--- src/rtl/bf_loop_unit.sv ---
// bf_loop_unit: bracket resolver with a loop-head return stack and nested forward-skip mode
module bf_loop_unit #(
  parameter int IA_WIDTH   = 12,
  parameter int SP_WIDTH   = 4,
  parameter int NEST_WIDTH = 8
) (
  input  logic                clk,
  input  logic                reset,
  input  logic                op_valid,
  input  logic                op_open,
  input  logic                op_close,
  input  logic                cell_zero,
  input  logic [IA_WIDTH-1:0] pc,
  output logic                op_ack,
  output logic                skip,
  output logic                jump,
  output logic [IA_WIDTH-1:0] jump_pc,
  output logic [SP_WIDTH:0]   depth,
  output logic                err_overflow,
  output logic                err_underflow
);
  typedef enum logic [1:0] {IDLE, SKIP, ERROR} state_e;
  localparam logic [SP_WIDTH:0] FULL = {1'b1, {SP_WIDTH{1'b0}}};
  state_e                state_q, state_d;
  logic [SP_WIDTH:0]     depth_q, depth_d;
  logic [NEST_WIDTH-1:0] nest_q, nest_d;
  logic                  skip_q, skip_d, jump_q, jump_d, ovf_q, ovf_d, unf_q, unf_d, push;
  logic [IA_WIDTH-1:0]   jump_pc_q, jump_pc_d;
  logic [IA_WIDTH-1:0]   stack_q [2**SP_WIDTH];
  logic [SP_WIDTH-1:0]   wr_idx, top_idx;
  logic                  acc, is_open, is_close;
  assign op_ack        = state_q != ERROR;
  assign acc           = op_valid && op_ack;
  assign is_open       = op_open && !op_close;
  assign is_close      = op_close && !op_open;
  assign wr_idx        = depth_q[SP_WIDTH-1:0];
  assign top_idx       = wr_idx - SP_WIDTH'(1);
  assign skip          = skip_q;
  assign jump          = jump_q;
  assign jump_pc       = jump_pc_q;
  assign depth         = depth_q;
  assign err_overflow  = ovf_q;
  assign err_underflow = unf_q;
  // next state: resolve the accepted bracket against the stack or the skip nesting count
  always_comb begin
    state_d   = state_q;
    depth_d   = depth_q;
    nest_d    = nest_q;
    jump_d    = 1'b0;
    jump_pc_d = jump_pc_q;
    ovf_d     = ovf_q;
    unf_d     = unf_q;
    push      = 1'b0;
    if (acc && state_q == IDLE && is_open) begin
      if (cell_zero) begin
        nest_d  = NEST_WIDTH'(1);
        state_d = SKIP;
      end else if (depth_q == FULL) begin
        ovf_d   = 1'b1;
        state_d = ERROR;
      end else begin
        push    = 1'b1;
        depth_d = depth_q + (SP_WIDTH+1)'(1);
      end
    end
    if (acc && state_q == IDLE && is_close) begin
      if (depth_q == '0) begin
        unf_d   = 1'b1;
        state_d = ERROR;
      end else if (cell_zero) begin
        depth_d = depth_q - (SP_WIDTH+1)'(1);
      end else begin
        jump_d    = 1'b1;
        jump_pc_d = stack_q[top_idx] + IA_WIDTH'(1);
      end
    end
    if (acc && state_q == SKIP && is_open) begin
      ovf_d   = nest_q == '1 ? 1'b1 : ovf_q;
      state_d = nest_q == '1 ? ERROR : SKIP;
      nest_d  = nest_q == '1 ? nest_q : nest_q + NEST_WIDTH'(1);
    end
    if (acc && state_q == SKIP && is_close) begin
      nest_d  = nest_q - NEST_WIDTH'(1);
      state_d = nest_q == NEST_WIDTH'(1) ? IDLE : SKIP;
    end
    skip_d = state_d == SKIP;
  end
  // control and status registers, cleared asynchronously
  always_ff @(posedge clk or negedge reset) begin
    if (!reset) begin
      state_q   <= IDLE;
      depth_q   <= '0;
      nest_q    <= '0;
      skip_q    <= 1'b0;
      jump_q    <= 1'b0;
      jump_pc_q <= '0;
      ovf_q     <= 1'b0;
      unf_q     <= 1'b0;
    end else begin
      state_q   <= state_d;
      depth_q   <= depth_d;
      nest_q    <= nest_d;
      skip_q    <= skip_d;
      jump_q    <= jump_d;
      jump_pc_q <= jump_pc_d;
      ovf_q     <= ovf_d;
      unf_q     <= unf_d;
    end
  end
  // loop-head storage; contents need no reset because depth gates every read
  always_ff @(posedge clk) begin
    if (push) stack_q[wr_idx] <= pc;
  end
endmodule

--- config.mk ---
export PLATFORM = asap7
export DESIGN_NAME = bf_loop_unit
export DESIGN_NICKNAME = d
export VERILOG_FILES = /design/src/rtl/bf_loop_unit.sv
export SDC_FILE = /design/constraint.sdc
export NUM_CORES = 1
export LEC_CHECK = 0
export ABC_AREA = 1
export BUFFER_PORTS_ARGS = -buffer_cell BUFx2_ASAP7_75t_R
export CAP_MARGIN = 15
export CORE_ASPECT_RATIO = 0.7
export CORE_MARGIN = 3
export CORE_UTILIZATION = 39
export CORNER = TC
export CTS_BUF_LIST = BUFx4_ASAP7_75t_R BUFx8_ASAP7_75t_R
export DETAILED_ROUTE_END_ITERATION = 10
export HOLD_SLACK_MARGIN = 10.0
export PLACE_DENSITY_LB_ADDON = 0.25
export SYNTH_ARGS = -nofsm -noshare
export SYNTH_HDL_FRONTEND = slang
export SYNTH_SLANG_ARGS = --single-unit
--- constraint.sdc ---
# times in ps, capacitances in fF
create_clock -name clk -period 854 [get_ports clk]
set_input_delay 170.8 -clock clk [delete_from_list [all_inputs] [get_ports clk]]
set_output_delay 170.8 -clock clk [all_outputs]
set_load 10 [all_outputs]
======== Word-level counts from Yosys, hierarchy flattened ========
Memories as Yosys holds them, arrays and structs flattened.
Cells that the tools add are included.
operators by class
  reductions and logical operators ........ 21
  multiplexer cells ....................... 33
  bitwise operators ....................... 2
  eq/ne operators ......................... 9
  $add $sub $neg .......................... 6
operator list
  cell                   number
  $mux 8                 5
  $mux 5                 6
  $mux 2                 8
  $mux 1                 14
  $add 12x1->12 const B  1
  $logic_and 1x1->1      9
  $add 8x1->8 const B    1
  $eq 8x1->1 const B     1
  $eq 8x8->1 const B     1
  $sub 8x1->8 const B    1
  $reduce_and 3->1       2
  $reduce_bool 3->1      2
  $add 5x1->5 const B    1
  $eq 5x5->1 const B     1
  $logic_not 5->1        1
  $sub 5x1->5 const B    1
  $eq 2x1->1 const B     2
  $ne 2x1->1 const B     2
  $reduce_and 4->1       1
  $reduce_bool 2->1      2
  $sub 4x1->4 const B    1
  $ne 3x2->1 const B     1
  $logic_not 1->1        2
  $logic_not 2->1        1
  3 further kinds        4
storage, ports and cells
  input port bits ......................... 18
  memories kept ........................... 1
  bits in writable memories ............... 192
  register bits ........................... 31
  output and inout port bits .............. 22
memory list
  memory   depth  width  read ports  clocked after Yosys merged registers in  write ports  RTL line  RTL
  stack_q  16     12     1           0                                        1            29        logic [IA_WIDTH-1:0] stack_q [2**SP_WIDTH];

======== Depth between registers and ports, before layout ========
Gate-level depths: netlist (run 1).
  word-level depth ........................ 10
  mapped depth ............................ 14
  depth with buffers taken out ............ 12

======== Least setup slack after synthesis (run 1) ========
OpenSTA, ideal clock, no wires.
  path kind ............................... input to register
  from .................................... input port op_valid
  to ...................................... memory stack_q[10][0]
  path slack .............................. 399.5 ps
  stages .................................. 10
  library setup time ...................... 20.0 ps
  data arrival time ....................... 434.5 ps
  path through ............................ NAND2x1 -> OR3x1 -> OR3x1 -> BUFx3 -> NOR2x1 -> AND2x2 -> AND3x1 -> BUFx2 -> BUFx3 -> AO21x1
between the ends
  cells in the longest elaborated chain, start to end .. 6
RTL lines
  item                            RTL line  RTL
  from (decl)                     9         input logic op_valid,
  $logic_and 1x1->1               33        assign acc = op_valid && op_ack;
  $logic_and 1x1->1 (2 in a row)  54        if (acc && state_q == IDLE && is_open) begin
  $mux 1                          54
  $mux 1                          112       if (push) stack_q[wr_idx] <= pc;
  $mux 1 (implied by the code)    112
  to (decl)                       29
No other way between the ends.

======== Final worst setup path (run 1) ========
  from .................................... register depth_q[1] (netlist: depth[1])
  to ...................................... register jump_pc_q[8] (netlist: jump_pc[8])
between the ends
  cells in the longest elaborated chain, start to end .. 3
  elaborated cells between the ends (all ways) .. 6
  those cells by class .................... add/sub (2); bitwise (1); reduce/logical (2); memory (1)
RTL lines
  item                                                      RTL line  RTL
  from (decl)                                               25        logic [SP_WIDTH:0] depth_q, depth_d;
  from (signal assigned)                                    101       depth_q <= depth_d;
  $sub 4x1->4 / $logic_not 5->1 (equally long branches)     37, 67
  $mem_v2 16x12 / $not 1->1 (equally long branches)         n/a
  $add 12x1->12 / $reduce_and 3->1 (equally long branches)  n/a
  to (signal assigned)                                      105       jump_pc_q <= jump_pc_d;
  to (decl)                                                 28        logic [IA_WIDTH-1:0] jump_pc_q, jump_pc_d;
Several ways; a longest one is shown, not always the timed one.
A chain may end at the register's enable or synchronous reset.

==> metrics.txt, run 1 <==
Final min period=approximately 640 ps; CTS tree=done; Slew HR=0.1833; cell area power density=about 9300 nW/um^2; leakage=roughly 140 nW; Seq cells post-synth=223; layout cell share with drive strength beyond 1=0.1176; Total GRT Usage=0.06146; critical path type=flip-flop to flip-flop; DRT antenna net count=0; pin count of the biggest net entering global routing=44; Hold Path Class=flip-flop to flip-flop; NumNets Final=between 1k and 1.5k; Hold Buf Count CTS=0; Die W=30.74 um; Critical-path top delay cell=NAND2x1; HPWL Detailed=about 2400 um; most frequent cells in the layout=NOR2x1 (290), AO21x1 (203), DFFHQNx1 (192); CTS buffer count=27; M4 Routed Length=332 um; H-tree depth=1; Starting Density=0.3980; drc violations=0; run status=completed; # rows=63; n_diodes=0; initial DRC count=203; Max clock buf depth=3; DIE AREA=~720 um^2; number of distinct library cells after synthesis=38; CP Max Fanout=35; M3 usage=0.1028; Worst Path Required=between 900 and 1000 ps; most area-consuming cells after synthesis=DFFHQNx1 (34%), NOR2x1 (15%), AO21x1 (11%); Seq/Total Area, Yosys=0.4054; global-route wire length before repair=between 5000 and 6000 um; Syn Inst Count=approximately 1.3k; CTS clk-pin slew, worst paths=between 10 and 15 ps; Root Buffer=BUFx8; postcts setup bufs=0; I/O pins=40; GR Layer Usage M2=0.1691; post-CTS sizing=0; top-area cell type share of the netlist area=0.3351; pins over their slew limit=0; Post-Syn Area=roughly 170 um^2; vias=10.80k; Chip Height=23.32 um; wire length on M2=approximately 1800 um; period utilization=0.7475; Synth Warn #=1; commonest non-fill, non-tap cell in the layout=NOR2x1; CTS sink cnt=approximately 220; f_max=1.567 GHz; final hold violation count=0; crit path capture type=flip-flop; grt ovf=0; vias per cell=7.436; drt wl/cell=2.558 um; Final Setup Violations=0; Tightest Pin Transition=about 260 ps; Worst-Skew Late Latency=85 ps; M3 wire len=1516 um; GRT busiest layer=M2; drt pass-1 iters=3; RSZ-0062 raised after global routing=false; GPL Wtd Cong=approximately 0.56; synthesized area per cell=0.1281 um^2; M4 Track Usage GR=0.01813; Area Growth Syn to Fin=4.293%; Core ar.=between 400 and 500 um^2; max incr delay on CP=between 100 and 150 ps; WP data arrival=roughly 710 ps; skew final=between 6 and 7 ps; fillers=a little over 2k; Post-DP Area=167.3 um^2; area leader, netlist=DFFHQNx1; Buffers on Ports=39; worst path cell trace=BUFx6f, NAND2x1, BUFx3, NOR2x1, NOR2x1, AOI21x1, OAI21x1, NAND2x1, NAND2x1, NOR2x1, NAND2x2, XOR2x1, AO21x2; Startpoint Class=flip-flop; final WL=3717 um; Max-Cap Viols=0; setup_tns=0 ps; vias in the first global route=just over 9k; final instance area=~170 um^2; VDD IR max=approximately 4.2 mV
## kinds of logic (layout without fill, tap and decap cells)
| logic type | count (synthesis) | after routing | synth area share |
|---|---|---|---|
| flip-flops | 223 | 223 | 0.4054 |
| AO/OA/AOI/OAI | 352 | 352 | 0.2154 |
| XOR/XNOR | 13 | 13 | 0.01274 |
| AND/OR/NAND/NOR | 493 | 493 | 0.2833 |
| other | 1 | 31 | 0.0002618 |
| buffers and inverters | 222 | 215 | 0.08290 |
## synth_stat cells (all sizes together)
master       n
AND4         2
OA22         4
INV        124
AND2        10
AO21       205
OA211        3
NOR3        41
OAI21       39
AOI21       40
NOR2       294
OR3         17
AOI22       22
BUF         98
OA21        20
OAI22       13
XOR2        12
DFFHQN     192
AO22         2
TIEHI        1
XNOR2        1
AO32         4
NAND3        8
AND3        28
DFFASRHQN   31
NAND2       92
OR4          1
## metal layers
layer,share of wire,vias to the layer above
M1,-,4184
M2,0.48,6023
M3,0.41,514
M4,0.089,83
M5,0.024,0
M6,0,0
M7,0,-
## layout make-up
cell class	instances	area, um^2	share of cell area
Tap cell	126	3.674	0.02108
Sequential cell	223	67.74	0.3887
Inverter	124	5.570	0.03196
Clock buffer	44	6.823	0.03916
Multi-Input combinational cell	858	85.45	0.4904
Timing Repair Buffer	45	3.485	0.02000
Tie cell	31	1.356	0.007781
Clock inverter	2	0.1604	0.0009203
## final timing paths
check	start	endpoint	slack [ps]	depth (start not counted)
hold / removal	jump_pc[6]	jump_pc[6]	59	1
hold reg to reg	jump_pc[6]	jump_pc[6]	59	1
max in group asynchronous	reset	jump_pc[6]	709	1
setup reg to reg	depth[1]	jump_pc[8]	216	13
setup / recovery	depth[1]	jump_pc[8]	216	13
min in group asynchronous	reset	nest_q[2]	106	1
## flip-flops by register name, summed over array words and instances, names as in the netlist
name	flops
depth	5
err_underflow	1
nest_q	8
jump	1
skip	1
stack_q	192
err_overflow	1
state_q	2
jump_pc	12
## critical path: cells and delay by family, from the launching register on
family | cells | cell delay, ps
buf+inv | 2 | 113
flops | 1 | 119
xor+xnor | 1 | 25
simple gates | 7 | 259
compound gates | 3 | 56
## metrics by stage
step | instances | total power [mW] | utilization | hold WS (ps) | setup slack [ps]
final | 1453 | 1.613 | 0.4151 | 58.59 | 215.7
after global routing | 1453 | 1.671 | 0.4151 | 59.10 | 189.4
after CTS | 1453 | 1.616 | 0.4151 | 58.84 | 255.8
after detailed placement | 1407 | 1.358 | 0.3985 | 57.76 | 257.6
after global placement | 1407 | 1.358 | 0.3985 | 57.74 | 262.2
after floorplan | 1334 | 1.255 | - | 54.76 | 399.5
## where the power goes
group	internal (mW)	total (mW)	switching [mW]	leakage (nW)
sequential	0.438	0.502	0.0642	46.4
combinational	0.304	0.848	0.544	84.9
clock	0.152	0.262	0.111	9.25
No activity file was read; power rests on OpenSTA's default activity.
==> run 2: changes to the inputs <==
--- a/config.mk
+++ b/config.mk
@@ -5,7 +5,7 @@
 export SDC_FILE = /design/constraint.sdc
 export NUM_CORES = 1
 export LEC_CHECK = 0
-export ABC_AREA = 1
+export ABC_AREA = 0
 export BUFFER_PORTS_ARGS = -buffer_cell BUFx2_ASAP7_75t_R
 export CAP_MARGIN = 15
 export CORE_ASPECT_RATIO = 0.7
==> constraint.sdc (replaced) <==
# times in ps, capacitances in fF
create_clock -name clk -period 660 [get_ports clk]
set_input_delay 132 -clock clk [delete_from_list [all_inputs] [get_ports clk]]
set_output_delay 132 -clock clk [all_outputs]
set_load 10 [all_outputs]
==> run 2 against run 1 <==
Wire length decreased by 3.6%; die area shrank 2.1%; global-route usage fell by 0.17 points; maximum frequency up 19%; largest power group unchanged.
==> metrics.txt, run 2 <==
register area=67.74 um^2; period utilization=0.8137; vias in the first global route=between 9k and 10k; Seq pwr share=0.355; Top reg by flops=stack_q; Seq/Total Area, Yosys=0.4169; Final Setup Violations=0; placed cells=about 1.3k; global-route wire length before repair=approximately 5400 um; Slew HR=0.2187; GRT busiest layer=M2; Starting Density=0.3985; Tightest Pin Transition=approximately 250 ps; Core ar.=a little over 400 um^2; critical path type=flip-flop to flip-flop; f_max=roughly 1.9 GHz; VDD IR max=between 2 and 2.5 mV; NetSw=between 0.5 and 0.6 mW; Pint=slightly above 1 mW; Total GRT Usage=0.05976; number of distinct library cells after synthesis=41; Clock power frac=0.206; cell area power density=roughly 9600 nW/um^2; Buffers on Ports=39; Worst Path Required=~740 ps; Max clock buf depth=3; drt wl/cell=roughly 2.6 um; switching part of the total=0.3625; Root Buffer=BUFx8; flip-flop count of the largest register after layout=between 150 and 200; final WL=3585 um; grt ovf=0; synth cell count leaders=AO21x1 (224), DFFHQNx1 (192), NOR2x1 (185), BUFx2 (97), AND2x2 (73); top-area cell type share of the netlist area=0.3446; pin count of the biggest net entering global routing=between 90 and 100; layout cell share with drive strength beyond 1=0.2651; run status=completed; M4 Track Usage GR=0.01416; HPWL Detailed=2289 um; CTS buffer count=26; final hold slack=between 50 and 60 ps; Chip Height=around 23 um; pins over their slew limit=0; DRT antenna net count=0; skew final=6.306 ps; fillers=2011; most frequent cells in the layout=AO21x1 (224), DFFHQNx1 (192), NOR2x1 (185); RSZ-0062 raised after global routing=false; post-CTS sizing=0; vias per cell=about 7.8; Critical-path top delay cell=DFFASRHQNx1; most area-consuming cells after synthesis=DFFHQNx1 (34%), AO21x1 (12%), NOR2x1 (10%); Hold Path Class=flip-flop to flip-flop; Die W=between 30 and 40 um; # rows=62; Seq cells post-synth=around 220; synthesized area per cell=around 0.13 um^2; max incr delay on CP=69 ps; CTS tree=done; Syn Inst Count=1237; postcts setup bufs=0; WP data arrival=between 600 and 700 ps; GR Layer Usage M2=0.1651; Util after Layout=0.4175; Tot Pwr=between 1.5 and 2 mW; CTS clk-pin slew, worst paths=16 ps; Hold Buf Count CTS=0; commonest non-fill, non-tap cell in the layout=AO21x1; most frequent cell after synthesis=AO21x1; leakage=~150 nW; worst path cell trace=BUFx3, INVx2, BUFx6f, AO211x2, OA211x2, OR3x1, AO22x1, OR4x2, OR4x1, AO31x2; n_diodes=0; Area Growth Syn to Fin=4.756%; vias=roughly 11k; CP delay by family, top=buffers and inverters; H-tree depth=1; non-filler cells, final=between 1k and 1.5k; drt pass-1 iters=4; M3 usage=0.1014; crit path capture type=flip-flop; Worst-Skew Late Latency=~84 ps; area of the multi-input gates=a little over 80 um^2; DIE AREA=~700 um^2; CTS sink cnt=around 220; Buf+Inv Stages, Crit Path=3; ys async rst share=0.1390; Synth Warn #=1; Combinational Power Share=0.439; final hold violation count=0; setup_tns=0 ps; NumNets Final=between 1k and 1.5k; I/O pins=40; drc violations=0; Max-Cap Viols=0; Post-Syn Area=162.5 um^2; ys flop type=DFFHQNx1; GPL Wtd Cong=0.5493; CP Max Fanout=38; Final min period=approximately 540 ps; initial DRC count=376; area leader, netlist=DFFHQNx1; Startpoint Class=flip-flop
## run 2: power by group through the flow
stage	logic, mW	registers [mW]	clock network [mW]
2_1_floorplan	0.650	0.574	0
3_3_place_gp	0.711	0.590	0
3_5_place_dp	0.713	0.590	0
4_1_cts	0.715	0.578	0.339
5_1_grt	0.747	0.582	0.354
6_report	0.713	0.577	0.335
## run 2: logic make-up (layout without fill, tap and decap cells)
| logic type | Yosys count | after routing | synth area share |
|---|---|---|---|
| AND/OR/NAND/NOR | 421 | 421 | 0.2313 |
| AO/OA/AOI/OAI | 400 | 400 | 0.2694 |
| flip-flops | 223 | 223 | 0.4169 |
| buffers and inverters | 181 | 174 | 0.07107 |
| XOR/XNOR | 11 | 11 | 0.01104 |
| other | 1 | 31 | 0.0002692 |
## run 2: stage by stage
step | setup WS, ps | cell area, um^2
floorplan | 244.4 | 163.8
finish | 122.9 | 170.2
global placement | 146.1 | 163.3
global route | 113.4 | 170.2
detailed placement | 139.9 | 163.3
CTS | 134.9 | 170.2
## run 2: final timing paths
kind / depth (start not counted) / startpoint / to / slack, ps
min in group asynchronous: 1 / reset / nest_q[1] / 73
min reg2reg: 1 / jump_pc[3] / jump_pc[3] / 57
max: 10 / depth[1] / jump_pc[11] / 123
max reg2reg: 10 / depth[1] / jump_pc[11] / 123
max in group asynchronous: 1 / reset / jump_pc[4] / 554
min: 1 / jump_pc[3] / jump_pc[3] / 57
## run 2: cell type report
cell class,count,share of cell area
Timing Repair Buffer,52,0.02407
Clock inverter,4,0.001542
Inverter,75,0.01962
Tie cell,31,0.007966
Clock buffer,43,0.03906
Multi-Input combinational cell,832,0.4885
Sequential cell,223,0.3980
Tap cell,124,0.02124
## run 2: per-layer routing
layer	routed length, um	vias up
M2	1738	5980
M3	1482	533
M6	0	0
M5	81	2
M1	-	4174
M7	0	-
M4	282	65
==> run 3: changes to the inputs <==
==> constraint.sdc (replaced) <==
# times in ps, capacitances in fF
create_clock -name clk -period 540 [get_ports clk]
set_input_delay 108 -clock clk [delete_from_list [all_inputs] [get_ports clk]]
set_output_delay 108 -clock clk [all_outputs]
set_load 10 [all_outputs]
==> run 3 against run 2 <==
Cell count increased by 1.4%; first-iteration DRC count decreased by 24%; hold slack got worse by 11 ps; sequential power increased by 23%; non-clock buffer count increased by 19; die area unchanged; critical path depth decreased by 2; register-to-register slack got worse by 55 ps; global-route usage decreased by 0.062 points; sequential cell count unchanged; power increased by 23%; critical path type unchanged; largest power group unchanged.
==> metrics.txt, run 3 (synthesis results as in run 2) <==
run status=completed; CP Max Fanout=50; Hold Path Class=input port to asynchronous set/reset pin; critical path depth=8; Starting Density=0.3985; Util after Layout=0.4234; n_diodes=0; global-route wire length before repair=roughly 5300 um; CP endpoint=jump_pc[11]; final hold violation count=0; fillers=~2k; Area Growth Syn to Fin=6.227%; drt wl/cell=about 2.5 um; postcts setup bufs=0; critical path type=flip-flop to flip-flop; leakage=roughly 150 nW; Root Buffer=BUFx8; Max-Cap Viols=0; Reg-to-Reg End=jump_pc[11]; CP delay by family, top=simple AND/OR/NAND/NOR gates; skew final=6.071 ps; worst path cell trace=BUFx10, AND3x1, XNOR2x2, OR3x1, AO22x1, OR4x2, OR4x1, AO31x2; commonest non-fill, non-tap cell in the layout=AO21x1; CTS clk-pin slew, worst paths=about 16 ps; NetSw=0.7245 mW; WP data arrival=around 550 ps; switching part of the total=0.3611; crit path capture type=flip-flop; M3 wire len=around 1500 um; Seq pwr share=0.354; Startpoint Class=flip-flop; GPL Wtd Cong=~0.56; vias per cell=between 7 and 8; cell area power density=11620 nW/um^2; worst setup path start=depth[1]; pins over their slew limit=0; drt pass-1 iters=4; initial DRC count=between 200 and 300; final hold slack=between 40 and 50 ps; CTS buffer count=26; grt ovf=0; f_max=between 2 and 2.5 GHz; Max clock buf depth=3; M4 Routed Length=324 um; RSZ-0062 raised after global routing=false; drc violations=0; R2R setup slack=between 60 and 70 ps; layout cell share with drive strength beyond 1=0.2766; Worst Path Required=between 600 and 700 ps; flip-flop count of the largest register after layout=about 190; final WL=3577 um; Total GRT Usage=0.05913; pin count of the biggest net entering global routing=51; setup_tns=0 ps; Slew HR=0.4998; Hold Buf Count CTS=0; # rows=62; Top reg by flops=stack_q; CTS tree=done; Worst-Skew Late Latency=roughly 85 ps; Core ar.=between 400 and 500 um^2; max incr delay on CP=88 ps; Chip Height=23.08 um; CTS sink cnt=~220; Final Setup Violations=0; NumNets Final=~1.3k; vias in the first global route=between 9k and 10k; Tightest Pin Transition=160.1 ps; Die W=30.40 um; H-tree depth=1; FF-to-FF path depth=8; Combinational Power Share=0.439; Clock power frac=0.207; most frequent cells in the layout=AO21x1 (224), DFFHQNx1 (192), NOR2x1 (185); Buffers on Ports=39; Pint=about 1.3 mW; wire length on M2=roughly 1700 um; Final min period=roughly 470 ps; vias=between 10k and 15k; HPWL Detailed=about 2400 um; reg2reg start=depth[1]; I/O pins=40; DRT antenna net count=0; post-CTS sizing=0; VDD IR max=about 3.2 mV; DIE AREA=around 700 um^2; Critical-path top delay cell=DFFASRHQNx1; period utilization=0.8737; Buf+Inv Stages, Crit Path=1
run 3: routing by layer:
metal | track usage | share of wire
M7 | 0 | 0
M6 | 0 | 0
M5 | 0.009874 | 0.022
M4 | 0.01470 | 0.091
M3 | 0.1001 | 0.41
M2 | 0.1637 | 0.48
run 3: layout make-up:
cell class | instances | area (um^2) | area share
Tap cell | 124 | 3.616 | 0.02095
Inverter | 75 | 3.339 | 0.01934
Sequential cell | 223 | 67.74 | 0.3925
Clock buffer | 45 | 6.853 | 0.03970
Clock inverter | 3 | 0.2041 | 0.001183
Timing Repair Buffer | 71 | 6.342 | 0.03675
Multi-Input combinational cell | 832 | 83.15 | 0.4818
Tie cell | 31 | 1.356 | 0.007856
run 3: worst min path at each step:
| stage | startpoint | cells after the start | to | slack, ps |
|---|---|---|---|---|
| 6_report | reset | 1 | nest_q[1] | 46 |
| 2_1_floorplan | jump_pc[3] | 1 | jump_pc[3] | 55 |
| 3_5_place_dp | jump_pc[3] | 1 | jump_pc[3] | 59 |
| 4_1_cts | reset | 1 | nest_q[2] | 47 |
| 5_1_grt | reset | 1 | nest_q[2] | 47 |
| 3_3_place_gp | jump_pc[3] | 1 | jump_pc[3] | 58 |
run 3: power by group through the flow:
stage / Combinational (mW) / Sequential (mW) / Clock, mW
after floorplan: 0.794 / 0.701 / 0
after CTS: 0.884 / 0.710 / 0.421
after global routing: 0.922 / 0.715 / 0.439
after global placement: 0.880 / 0.725 / 0
after detailed placement: 0.882 / 0.724 / 0
final: 0.881 / 0.710 / 0.416
run 3: metrics by stage:
step | area (um^2) | power (mW) | worst slack [ps] | instances
2_1_floorplan | 163.8 | 1.495 | 145.0 | 1267
3_3_place_gp | 165.5 | 1.606 | 86.19 | 1356
3_5_place_dp | 165.5 | 1.606 | 80.80 | 1356
4_1_cts | 172.6 | 2.015 | 74.31 | 1404
5_1_grt | 172.6 | 2.077 | 56.93 | 1404
6_report | 172.6 | 2.006 | 68.19 | 1404
